`src/rtl/malloc_interval_tracker.sv`:
```
// Purpose: watches the commit stream for allocator calls and emits [base, base+size-1] on the matching return.
// Latency: the terminating ret committed in cycle N gives en_write_o in cycle N+1. Abort errors also appear in N+1.
// Backpressure: none. The commit stream and the interval-buffer write are fire-and-forget.
// Ports:
//   clk_i, rst_i (async, active-high)       clock and reset
//   cfg_enable_i, cfg_malloc_addr_i         tracking enable and allocator entry address
//   commit_*_i, a0_i                        one committed instruction per valid cycle
//   en_write_o, addr_first_o, addr_last_o   interval write pulse and bounds (held between pulses)
//   busy_o, err_o, count_o                  inside-allocator flag, abnormal-event pulse, saturating emit count
module malloc_interval_tracker #(
   parameter int DEPTH_W = 4,
   parameter int CNT_W   = 16
) (
   input  logic             clk_i,
   input  logic             rst_i,
   input  logic             cfg_enable_i,
   input  logic [31:0]      cfg_malloc_addr_i,
   input  logic             commit_valid_i,
   input  logic [31:0]      commit_pc_i,
   input  logic             commit_is_call_i,
   input  logic             commit_is_ret_i,
   input  logic [31:0]      commit_target_i,
   input  logic [31:0]      a0_i,
   output logic             en_write_o,
   output logic [31:0]      addr_first_o,
   output logic [31:0]      addr_last_o,
   output logic             busy_o,
   output logic             err_o,
   output logic [CNT_W-1:0] count_o
);

   localparam logic [1:0] IDLE     = 2'd0;
   localparam logic [1:0] IN_ALLOC = 2'd1;
   localparam logic [1:0] EMIT     = 2'd2;

   logic [1:0]         state;
   logic [DEPTH_W-1:0] depth;
   logic [31:0]        size;
   logic [31:0]        base;
   logic [31:0]        ret_addr;
   logic [31:0]        last_r;
   logic               ovf_r;
   logic [31:0]        first_hold;
   logic [31:0]        last_hold;
   logic [CNT_W-1:0]   count_r;
   logic               err_r;

   logic               call_v;
   logic               ret_v;
   logic               emit;
   logic [32:0]        end_sum;

   assign call_v = commit_valid_i & commit_is_call_i;
   assign ret_v  = commit_valid_i & commit_is_ret_i;

   // The 33rd bit is the carry that marks an interval running past the top of the address space.
   assign end_sum = {1'b0, a0_i} + {1'b0, size} - 33'd1;

   // Dropping the enable during EMIT must suppress the write in that same cycle, so the pulse is gated here.
   assign emit = (state == EMIT) & cfg_enable_i;

   always_comb begin
      en_write_o   = emit;
      addr_first_o = emit ? base   : first_hold;
      addr_last_o  = emit ? last_r : last_hold;
      busy_o       = (state == IN_ALLOC);
      err_o        = err_r | (emit & ovf_r);
      count_o      = (emit && !(&count_r)) ? count_r + CNT_W'(1) : count_r;
   end

   always_ff @(posedge clk_i or posedge rst_i) begin
      if (rst_i) begin
         state      <= IDLE;
         depth      <= '0;
         size       <= '0;
         base       <= '0;
         ret_addr   <= '0;
         last_r     <= '0;
         ovf_r      <= 1'b0;
         first_hold <= '0;
         last_hold  <= '0;
         count_r    <= '0;
         err_r      <= 1'b0;
      end else begin
         err_r <= 1'b0;
         case (state)
            IDLE: begin
               if (cfg_enable_i && call_v && commit_target_i == cfg_malloc_addr_i) begin
                  state    <= IN_ALLOC;
                  size     <= a0_i;
                  ret_addr <= commit_pc_i + 32'd4;
                  depth    <= '0;
               end
            end
            IN_ALLOC: begin
               if (!cfg_enable_i) begin
                  state <= IDLE;
               end else if (call_v) begin
                  // Any call nests, including recursion into the allocator itself.
                  if (&depth) begin
                     state <= IDLE;
                     err_r <= 1'b1;
                  end else begin
                     depth <= depth + DEPTH_W'(1);
                  end
               end else if (ret_v) begin
                  if (depth != '0) begin
                     depth <= depth - DEPTH_W'(1);
                  end else if (commit_target_i != ret_addr) begin
                     state <= IDLE;
                     err_r <= 1'b1;
                  end else if (a0_i == 32'd0 || size == 32'd0) begin
                     // Failed or empty allocation: nothing to record, and it is not an error.
                     state <= IDLE;
                  end else begin
                     state  <= EMIT;
                     base   <= a0_i;
                     ovf_r  <= end_sum[32];
                     last_r <= end_sum[32] ? 32'hFFFF_FFFF : end_sum[31:0];
                  end
               end
            end
            EMIT: begin
               // Calls committed in this cycle are deliberately not tracked.
               state <= IDLE;
               if (cfg_enable_i) begin
                  first_hold <= base;
                  last_hold  <= last_r;
                  count_r    <= count_o;
               end
            end
            default: state <= IDLE;
         endcase
      end
   end

endmodule
```
`config.mk`:
```
export PLATFORM = ihp-sg13g2
export DESIGN_NAME = malloc_interval_tracker
export DESIGN_NICKNAME = d
export VERILOG_FILES = /design/src/rtl/malloc_interval_tracker.sv
export SDC_FILE = /design/constraint.sdc
export NUM_CORES = 1
export LEC_CHECK = 0
export BUFFER_PORTS_ARGS = -buffer_cell sg13g2_buf_2
export CORE_MARGIN = 18
export CORE_UTILIZATION = 35
export CTS_BUF_LIST = sg13g2_buf_16
export DETAILED_ROUTE_END_ITERATION = 10
export GPL_ROUTABILITY_DRIVEN = 0
export MAX_ROUTING_LAYER = Metal4
export PLACE_DENSITY = 0.53
export SYNTH_ARGS = -nofsm -noshare
export SYNTH_HDL_FRONTEND = slang
export SYNTH_SLANG_ARGS = --single-unit
```
`constraint.sdc`:
```
create_clock -name clk_i -period 7.1 [get_ports clk_i]
set_input_delay 1.775 -clock clk_i [delete_from_list [all_inputs] [get_ports clk_i]]
set_output_delay 1.775 -clock clk_i [all_outputs]
set_load 0.05 [all_outputs]
```
Yosys cells after proc, flatten, opt, wreduce, memory -nomap -nowiden
Index checks and enable logic that the tools add are counted.
- RAM bits: 0
- bits in read-only memories: 0
- register bits: 216
- memories kept: 0
- bits in latches: 0
- shift operators: 0
- reductions and logical operators: 17
- add/sub/neg operators: 6
- multiplexer cells: 27
- eq/ne operators: 12
- divide/modulo/power cells: 0
- magnitude comparators: 0
- multipliers: 0
- bitwise gates (word level): 9
- operators by type and width (kind ; number):
    32-bit 2-to-1 mux ; 3
    32-bit logical NOT ; 2
    32-bit by 32-bit adder with 33-bit output ; 1
    33-bit by 1-bit subtractor with 33-bit output (second input constant) ; 1
    32-bit by 3-bit adder with 32-bit output (second input constant) ; 1
    32-bit == test ; 1
    32-bit inequality test ; 1
    4-bit 2-to-1 mux ; 6
    16-bit by 1-bit adder with 16-bit output (second input constant) ; 1
    16-bit 2-to-1 mux ; 1
    2-bit 2-to-1 mux ; 8
    16-bit AND reduction ; 1
    4-bit one-hot mux with 2 select lines ; 1
    4-bit AND reduction ; 2
    1-bit 2-to-1 mux ; 7
    7-bit AND reduction ; 1
    3-bit by 1-bit inequality test with 1-bit output (second input constant) ; 2
    6-bit AND reduction ; 1
    4-bit by 1-bit adder with 4-bit output (second input constant) ; 1
    1-bit AND ; 4
    2-bit inequality test (second input constant) ; 2
    4-bit by 2-bit inequality test with 1-bit output (second input constant) ; 1
    4-bit by 3-bit inequality test with 1-bit output (second input constant) ; 1
    4-bit inequality test (second input constant) ; 1
    other kinds (14) ; 20

Logic depth before layout (Yosys ltp)
Gate-level depths: netlist of the first run.
- word-level depth: 9
- gate-level depth with buffers: 16
- gate-level depth less buffers: 13

Worst setup path before layout of the first run
No wires, ideal clock.
- kind: in2out
- start point: input port cfg_enable_i
- end point: output port count_o[10]
- arrival time: 3402 ps
- path slack: 1923 ps
- stages on the path: 10
- cell sequence: nand2_1 or2_1 buf_1 a21oi_1 and3_1 buf_1 nand2b_1 nor2_1 nand4_1 xnor2_1
- word-level cells in the longest chain between the ends: 3
- RTL lines (what ; RTL line ; text):
    start: declaration ; 16 ; input logic cfg_enable_i,
    1-bit AND ; 60 ; assign emit = (state == EMIT) & cfg_enable_i;
    1-bit logical AND ; 68 ; count_o = (emit && !(&count_r)) ? count_r + CNT_W'(1) : count_r;
    16-bit 2-to-1 mux ; 68 ;
    end: declaration ; 29 ; output logic [CNT_W-1:0] count_o
No other way between the ends.

Final worst setup path of the first run
Same ends and word-level chain as after synthesis.

==> run metrics, run 1 <==
f_max=184 MHz; leakage=2630 nW; commonest non-fill, non-tap cell in the layout=buf_2; Reg2Reg Depth=15; main flop type after synthesis=dfrbpq_1; TritonCTS Buffers=32; combinational share of power=6.3%; R2R Setup Slk=between 4000 and 5000 ps; Hold EP=count_r[15]$_DFFE_PP0P_; Synthesis Warnings=1; Sw Ratio=16.5%; Slew headroom=85.5%; initial antenna violation count=0; unrepaired setup endpoints after global routing=false; pins over their fanout limit=0; Vias=9,980; CTS sink cnt=216; CTS tree=built; switching power=approximately 0.47 mW; Finished Cell Area=~27,000 um2; Via-to-Cell Ratio=6.22; PwrDens=108 nW/um2; pre-CTS setup slack=1620 ps; Reg area=10,600 um2; Total GRT Usage=10.3%; core region area=66,300 um2; Starting Density=35.2%; # hold bufs at CTS=0; worst min path class=register to register; clock share of power=between 30% and 40%; fraction of layout cells with a size suffix above 1=16.1%; Final Critical Period=5440 ps; Pwr Total=2.87 mW; CP required=5330 ps; Final Hold Vio Count=0; WP data arrival=3660 ps; clock buffer depth=3; global-route wire length before repair=75,500 um; Clock transition at path regs=~20 ps; syn nets=1,502; clock root cell=buf_16; Max VDD drop=a little over 2 mV; Final ANT Viol Nets=0; RR Endpoint=last_r[4]$_DFFE_PP0P_; I/O pins=217; # fillers=4,083; CP endpoint kind=output port; Pint=2.39 mW; ant diodes=0; Max Clock Skew=a little under 8 ps; Slew @ Worst Pin=364 ps; layout overhead on the synthesized area=13.9%; Crit Path Max Fanout=7; tap cells=0; crit start category=primary input; largest net degree at the start of global routing=9; Final Non-Filler Cells=1,605; hold path start=count_r[15]$_DFFE_PP0P_; Final setup viols=0; IO Port Bufs=around 220; final net count=1,740; total grt overflow=0; cell area after synthesis=between 20,000 and 25,000 um2; fin. max-slew vios=0; placed cell count=1,572; Max Cap Violations=0; Synth cell types=34; multi-input logic area=11,600 um2; Seq pwr share=a little under three fifths; DRT iter0 DRCs=between 300 and 400; post-synthesis sequential area ratio=about 45%; Fin Hold WS=298 ps; hold depth=1; setup TNS=0 ps; Die Wd=294 um; commonest non-fill, non-tap cells in the layout=buf_2 (217), dfrbpq_1 (216), xnor2_1 (148); CTS resizes=0; Final Core Density=40.1%; #FFs+latches synth=216; H-tree Lvls=2; DRC violations left=0; Worst R2R Start=size[5]$_DFFE_PP0P_; run status=finished, final reports clean; Area after DPL=25,100 um2; DRT Wirelength=between 50,000 and 60,000 um; Die Y=between 200 and 300 um; vias in the first global route=10,844; Worst-Skew Late Latency=260 ps; Post-Syn Instances=roughly 1,400; First-pass DRT Iterations=6; WL per Instance=31.2 um; Setup WS post-layout=1660 ps; # Post-CTS Setup Buffers=0; Final HPWL DP=around 40,000 um; Core Rows=68; die footprint=between 80,000 and 90,000 um2; Tcrit/Tclk final=76.6%; syn_area_per_cell=17.0 um2; CP Class=primary input to output port
[final cells by class]
type	instances	area share, %
clock buffer	33	5.64
multi-input combinational	1013	43.8
sequential	216	39.9
inverter	29	0.595
timing repair buffer	314	10.1
[kinds of logic after synthesis]
logic type | Yosys count | synth area share (%)
XOR/XNOR | 223 | 13.9
multiplexers | 134 | 10.4
AND/OR/NAND/NOR | 419 | 15.8
flip-flops | 216 | 45.4
AO/OA/AOI/OAI | 237 | 9.88
buffers and inverters | 139 | 4.64
[how the worst max path moves through the flow]
| stage | startpoint | to | slack [ps] |
|---|---|---|---|
| after floorplan | rst_i | base[0]$_DFFE_PP0P_ | 1460 |
| after global placement | cfg_enable_i | count_o[10] | 1670 |
| after detailed placement | cfg_enable_i | count_o[10] | 1620 |
| after CTS | cfg_enable_i | count_o[10] | 1610 |
| after global routing | cfg_enable_i | count_o[10] | 1420 |
| final | cfg_enable_i | count_o[10] | 1660 |
[cell usage after synthesis, drive strengths merged, types with 21 or more instances]
library cell	n	area [um2]
nand2	70	508
nand4	27	294
and2	22	200
mux2	134	2430
or2	36	328
xor2	75	1090
nor2	135	991
dfrbpq	216	10600
nor3	22	200
a21o	21	267
a21oi	123	1120
buf	110	924
inv	29	158
o21ai	72	653
xnor2	148	2150
nand3	24	218
nor4	35	392
[worst max-delay path, stage by stage]
cell      delay (ps)
buf_2             80
nand2_1           50
or2_1            240
a21oi_1          260
and3_1           260
nand2b_1         160
nor2_1           280
nand4_1          240
xnor2_1          120
buf_2            170
[state kept, by name, summed over array words and instances, names as in the netlist]
| name | cells |
|---|---|
| count_r | 16 |
| size | 32 |
| ret_addr | 32 |
| state | 2 |
| first_hold | 32 |
| depth | 4 |
| last_hold | 32 |
| ovf_r | 1 |
| base | 32 |
| err_r | 1 |
| last_r | 32 |
[power groups by stage]
stage               registers (mW)  clock network (mW)  logic (mW)
floorplan                     1.67                   0       0.117
global placement              1.66                   0       0.181
detailed placement            1.66                   0       0.182
CTS                           1.64                1.06       0.183
global route                  1.64                1.11       0.202
finish                        1.64                1.04       0.182
[metal layers]
metal | wire, um | global-route usage (%) | up-vias
Metal1 | - | - | 5304
Metal2 | 24900 | 16.9 | 4609
Metal3 | 24800 | 13.3 | 67
Metal4 | 361 | 0 | 0
Metal5 | 0 | - | -
Power figures use the tool's default switching activity.
==> inputs of run 2 (changes only) <==
- clock period: 7.1 -> 5.63 ns (I/O delays scaled with it)
==> run 2 against run 1 <==
Register-to-register slack worse by 1400 ps. Critical path depth is the same. Clock power grew 27%. Global-route usage grew 0.062 points. Sequential cell count unchanged. Die area unchanged. Critical endpoint unchanged. Worst setup slack lost 660 ps. Utilization about the same. Cell count is 0.19% higher.
==> run metrics, run 2 (synthesis gave the netlist of run 1 again) <==
Max Cap Violations=0; fraction of layout cells with a size suffix above 1=around 16%; crit-path most repeated cell=buf_2; critical-path cell with the highest stage delay=nor2_1; Vias=10,027; Total GRT Usage=10.4%; Final Hold Vio Count=0; pins over their fanout limit=0; routed length on Metal4=between 500 and 600 um; Final Core Density=40.1%; placed cell count=1,575; tap cells=0; CP Class=primary input to output port; CTS resizes=0; f_max=216 MHz; crit start category=primary input; DRT iter0 DRCs=354; H-tree Lvls=2; DR WL Metal3=24,700 um; die footprint=86,500 um2; Slew @ Worst Pin=367 ps; First-pass DRT Iterations=4; CP peak stage delay=approximately 290 ps; initial antenna violation count=0; crit-path cells=buf_2 > nand2_1 > or2_1 > a21oi_1 > and3_1 > nand2b_1 > nor2_1 > nand4_1 > xnor2_1 > buf_2; Via-to-Cell Ratio=6.24; Tcrit/Tclk final=82.1%; CTS sink cnt=~220; Core Rows=68; # hold bufs at CTS=0; Clock transition at path regs=30 ps; final net count=1,743; WP data arrival=roughly 3200 ps; WL Metal2=roughly 25,000 um; Final Non-Filler Cells=1,608; layout overhead on the synthesized area=14.0%; Finished Cell Area=26,600 um2; Final setup viols=0; I/O pins=roughly 220; fin. max-slew vios=0; Starting Density=around a third; Max VDD drop=3.00 mV; leakage=between 2000 and 3000 nW; TritonCTS Buffers=32; clock buffer depth=3; ant diodes=0; CP endpoint kind=output port; CP required=4220 ps; Die Wd=294 um; largest net degree at the start of global routing=9; DRT Wirelength=between 50,000 and 60,000 um; run status=finished, final reports clean; core region area=~66,000 um2; Worst-Skew Late Latency=250 ps; Die Y=294 um; pre-CTS setup slack=between 900 and 1000 ps; # Post-CTS Setup Buffers=0; Max Clock Skew=7.44 ps; CTS tree=built; Slew headroom=85.4%; unrepaired setup endpoints after global routing=false; global-route wire length before repair=76,100 um; Crit Path Max Fanout=7; commonest non-fill, non-tap cells in the layout=dfrbpq_1 (216), buf_2 (216), xnor2_1 (148); clock root cell=buf_16; WL per Instance=31.2 um; worst min path class=register to register; Final Critical Period=4620 ps; vias in the first global route=10,967; Final ANT Viol Nets=0; IO Port Bufs=216; setup TNS=0 ps; total grt overflow=0; PwrDens=around 140 nW/um2; Setup WS post-layout=1010 ps; Max Used Layer=Metal4; Area after DPL=between 20,000 and 30,000 um2; DRC violations left=0; Final HPWL DP=40,200 um
run 2: changes by cell type in the layout (fill, tap and decap cells not counted):
cell,previous run,this run
buf_1,97,101
buf_2,217,216
run 2: per-layer routing:
layer	up-vias	GRT usage, %
Metal5	-	-
Metal1	5309	-
Metal2	4638	17.1
Metal4	0	0
Metal3	80	13.3
run 2: path summary, 6_finish.rpt:
check,cells past startpoint,start,endpoint,slack (ps)
setup reg to reg,16,size[9]$_DFFE_PP0P_,last_r[13]$_DFFE_PP0P_,2720
min in group asynchronous,2,rst_i,last_hold[26]$_DFFE_PP0P_,1490
hold / removal,1,count_r[15]$_DFFE_PP0P_,count_r[15]$_DFFE_PP0P_,300
setup / recovery,10,cfg_enable_i,count_o[10],1010
max in group asynchronous,7,rst_i,first_hold[10]$_DFFE_PP0P_,2940
hold reg to reg,1,count_r[15]$_DFFE_PP0P_,count_r[15]$_DFFE_PP0P_,300
run 2: layout make-up:
| type | instances | area [um2] |
|---|---|---|
| inverters | 29 | 158 |
| fillers | 4080 | 39700 |
| repair buffers | 317 | 2690 |
| multi-input cells | 1013 | 11600 |
| flip-flops and latches | 216 | 10600 |
| clock buffers | 33 | 1500 |
run 2: where the power goes:
| group | internal (mW) | switching [mW] | total [mW] |
|---|---|---|---|
| logic | 0.0948 | 0.134 | 0.229 |
| clock network | 0.852 | 0.467 | 1.32 |
| registers | 2.07 | 0.000246 | 2.07 |
run 2: worst max-delay path, delay by kind of cell:
family,cells,cell delay (ps)
xor gates and xnor gates,1,120
and+or+nand+nor,6,1210
AOI/OAI and AO/OA,1,220
buffers and inverters,2,250
run 2: per-stage QoR:
step	hold WS, ps	total power [mW]
3_3_place_gp	290	2.32
4_1_cts	296	3.64
6_report	295	3.62
2_1_floorplan	275	2.26
5_1_grt	307	3.72
3_5_place_dp	289	2.32
==> inputs of run 3 (changes only) <==
- ABC_AREA: not set -> 1
- PLACE_DENSITY: 0.53 -> 0.56
- clock period: 5.63 -> 3.9 ns (I/O delays scaled with it)
==> run 3 against run 2 <==
Die area is 8.4% lower. Utilization is 2.0 points higher. Non-clock buffer count is 5 lower. Synthesized cell count is 4.1% lower. Sequential power is 57% higher. Largest cell class is now sequential cells.
==> run metrics, run 3 <==
run status=finished, final reports clean; setup TNS=0 ps; fraction of layout cells with a size suffix above 1=between 10% and 20%; commonest cells in the netlist=dfrbpq_1 (216), nand2_1 (158), inv_1 (132), nor2_1 (122), a21oi_1 (103); CTS tree=built; cell taking the most area after synthesis=dfrbpq_1; Worst-Skew Late Latency=250 ps; syn_area_per_cell=16.1 um2; Final ANT Viol Nets=0; Starting Density=between 30 and 40%; die footprint=79,200 um2; Metal2 Usage GRT=17.0%; #FFs+latches synth=216; hold path start=base[7]$_DFFE_PP0P_; tap cells=0; core region area=59,200 um2; Via-to-Cell Ratio=5.74; Core Rows=64; layout overhead on the synthesized area=18.3%; Vias=just over 9,000; Max Cap Violations=0; Crit Path Max Fanout=3; worst min path class=register to register; switching power=1.04 mW; leakage=2270 nW; f_max=275 MHz; main flop type after synthesis=dfrbpq_1; DRC violations left=0; WP data arrival=3750 ps; commonest non-fill, non-tap cell in the layout=buf_2; PwrDens=228 nW/um2; Seq pwr share=between 50% and 60%; combinational share of power=10.1%; CP startpoint=commit_pc_i[2]; CP peak stage delay=120 ps; global-route wire length before repair=69,200 um; top cells by area, synth=dfrbpq_1 (50%), xnor2_1 (6.5%), mux2_1 (5.6%); Max VDD drop=5.16 mV; count leader, synth=dfrbpq_1; largest net degree at the start of global routing=9; CTS sink cnt=approximately 220; Area after DPL=23,400 um2; # fillers=3,668; Fin Hold WS=a little under 300 ps; fin. max-slew vios=0; initial antenna violation count=0; clock root cell=buf_16; I/O pins=217; post-synthesis sequential area ratio=50.2%; Die Y=281 um; Final Critical Period=3630 ps; syn nets=1,446; Pwr Total=between 5 and 6 mW; Finished Cell Area=25,000 um2; Setup WS post-layout=between 200 and 300 ps; IO Port Bufs=between 200 and 250; clock buffer depth=3; WL per Instance=28.3 um; CP endpoint kind=register; Final setup viols=0; crit-path most repeated cell=nor2_2; Pint=~4.6 mW; First-pass DRT Iterations=4; final net count=1,752; Slew headroom=roughly 87%; Tcrit/Tclk final=93.2%; Max Clock Skew=6.25 ps; Final HPWL DP=38,000 um; Sw Ratio=18.4%; Metal3 usage=between 10% and 20%; Final Hold Vio Count=0; total grt overflow=0; pins over their fanout limit=0; crit start category=primary input; Synth cell types=30; Post-Syn Instances=1,312; Worst R2R Start=size[1]$_DFFE_PP0P_; Top Usage Layer GRT=Metal2; CP required=around 4000 ps; cell area after synthesis=21,100 um2; pre-CTS setup slack=approximately 26 ps; post-synth top area share=50.2%; DRT Wirelength=45,800 um; critical-path cell with the highest stage delay=and2_2; Total GRT Usage=10.3%; DRT iter0 DRCs=365; commonest non-fill, non-tap cells in the layout=buf_2 (222), dfrbpq_1 (216), nand2_1 (157); Slew @ Worst Pin=approximately 340 ps; ant diodes=0; TritonCTS Buffers=32; Metal4 GRT Util=0%; unrepaired setup endpoints after global routing=false; Synthesis Warnings=1; CP Class=primary input to register; # hold bufs at CTS=0; Die Wd=roughly 280 um; clock share of power=between 30 and 40%; vias in the first global route=10,179; Clock transition at path regs=20 ps; H-tree Lvls=2
-- run 3: cell types whose count changed after synthesis, sizes merged, moves of 31 or more --
cell / change
xnor2: -54
or2: -36
inv: +117
nand2: +100
buf: -70
nand3: +31
mux2: -69
-- run 3: worst paths after layout --
check                                           end  slack [ps]  cells after the start
setup / recovery           ret_addr[31]$_DFFE_PP0P_         270                     44
setup reg to reg             last_r[31]$_DFFE_PP0P_        1000                     36
hold / removal                  base[7]$_DFFE_PP0P_         290                      2
max in group asynchronous      base[12]$_DFFE_PP0P_        1920                      6
hold reg to reg                 base[7]$_DFFE_PP0P_         290                      2
min in group asynchronous      size[28]$_DFFE_PP0P_        1050                      2
-- run 3: stage by stage --
step | cells | utilization [%]
after global routing | 1617 | 42.1
after global placement | 1583 | 39.6
after floorplan | 1312 | -
after CTS | 1616 | 42.1
after detailed placement | 1583 | 39.6
final | 1617 | 42.1
-- run 3: layer usage --
| layer | vias up | wire length [um] |
|---|---|---|
| Metal1 | 5040 | - |
| Metal2 | 4172 | 22800 |
| Metal3 | 62 | 22500 |
| Metal4 | 0 | 547 |
| Metal5 | - | 0 |
-- run 3: cells by family (layout without fill, tap and decap cells) --
logic type             Yosys count  after routing  synth area share, %
AO/OA/AOI/OAI                  208            208                 9.06
XOR/XNOR                       157            157                 10.8
buffers and inverters          186            491                 5.41
flip-flops                     216            216                 50.2
multiplexers                    65             65                 5.59
AND/OR/NAND/NOR                480            480                 19.0
-- run 3: worst max-delay path, delay by kind of cell --
kind	cells	cell delay [ps]
buffers and inverters	14	600
AND/OR/NAND/NOR	28	1970
XOR/XNOR	1	100
AO/OA/AOI/OAI	1	90
-- run 3: area by class of cell --
class                   count  area, um2  share of cell area, %
flip-flops and latches    216      10600                   42.4
clock buffers              33       1500                   6.00
multi-input cells         910       9390                   37.6
repair buffers            312       2670                   10.7
inverters                 146        822                   3.29
-- run 3: power by group through the flow --
stage	combinational, mW	clock (mW)	sequential (mW)
floorplan	0.400	0	3.25
global placement	0.561	0	3.27
detailed placement	0.573	0	3.26
CTS	0.573	1.90	3.24
global route	0.648	1.98	3.25
finish	0.573	1.87	3.24
-- run 3: what timing repair did --
item | 4_1_cts | 5_1_grt
gates resized for setup | 0 | 6
setup buffers | 0 | 1
endpoints found under the setup margin | 0 | 15
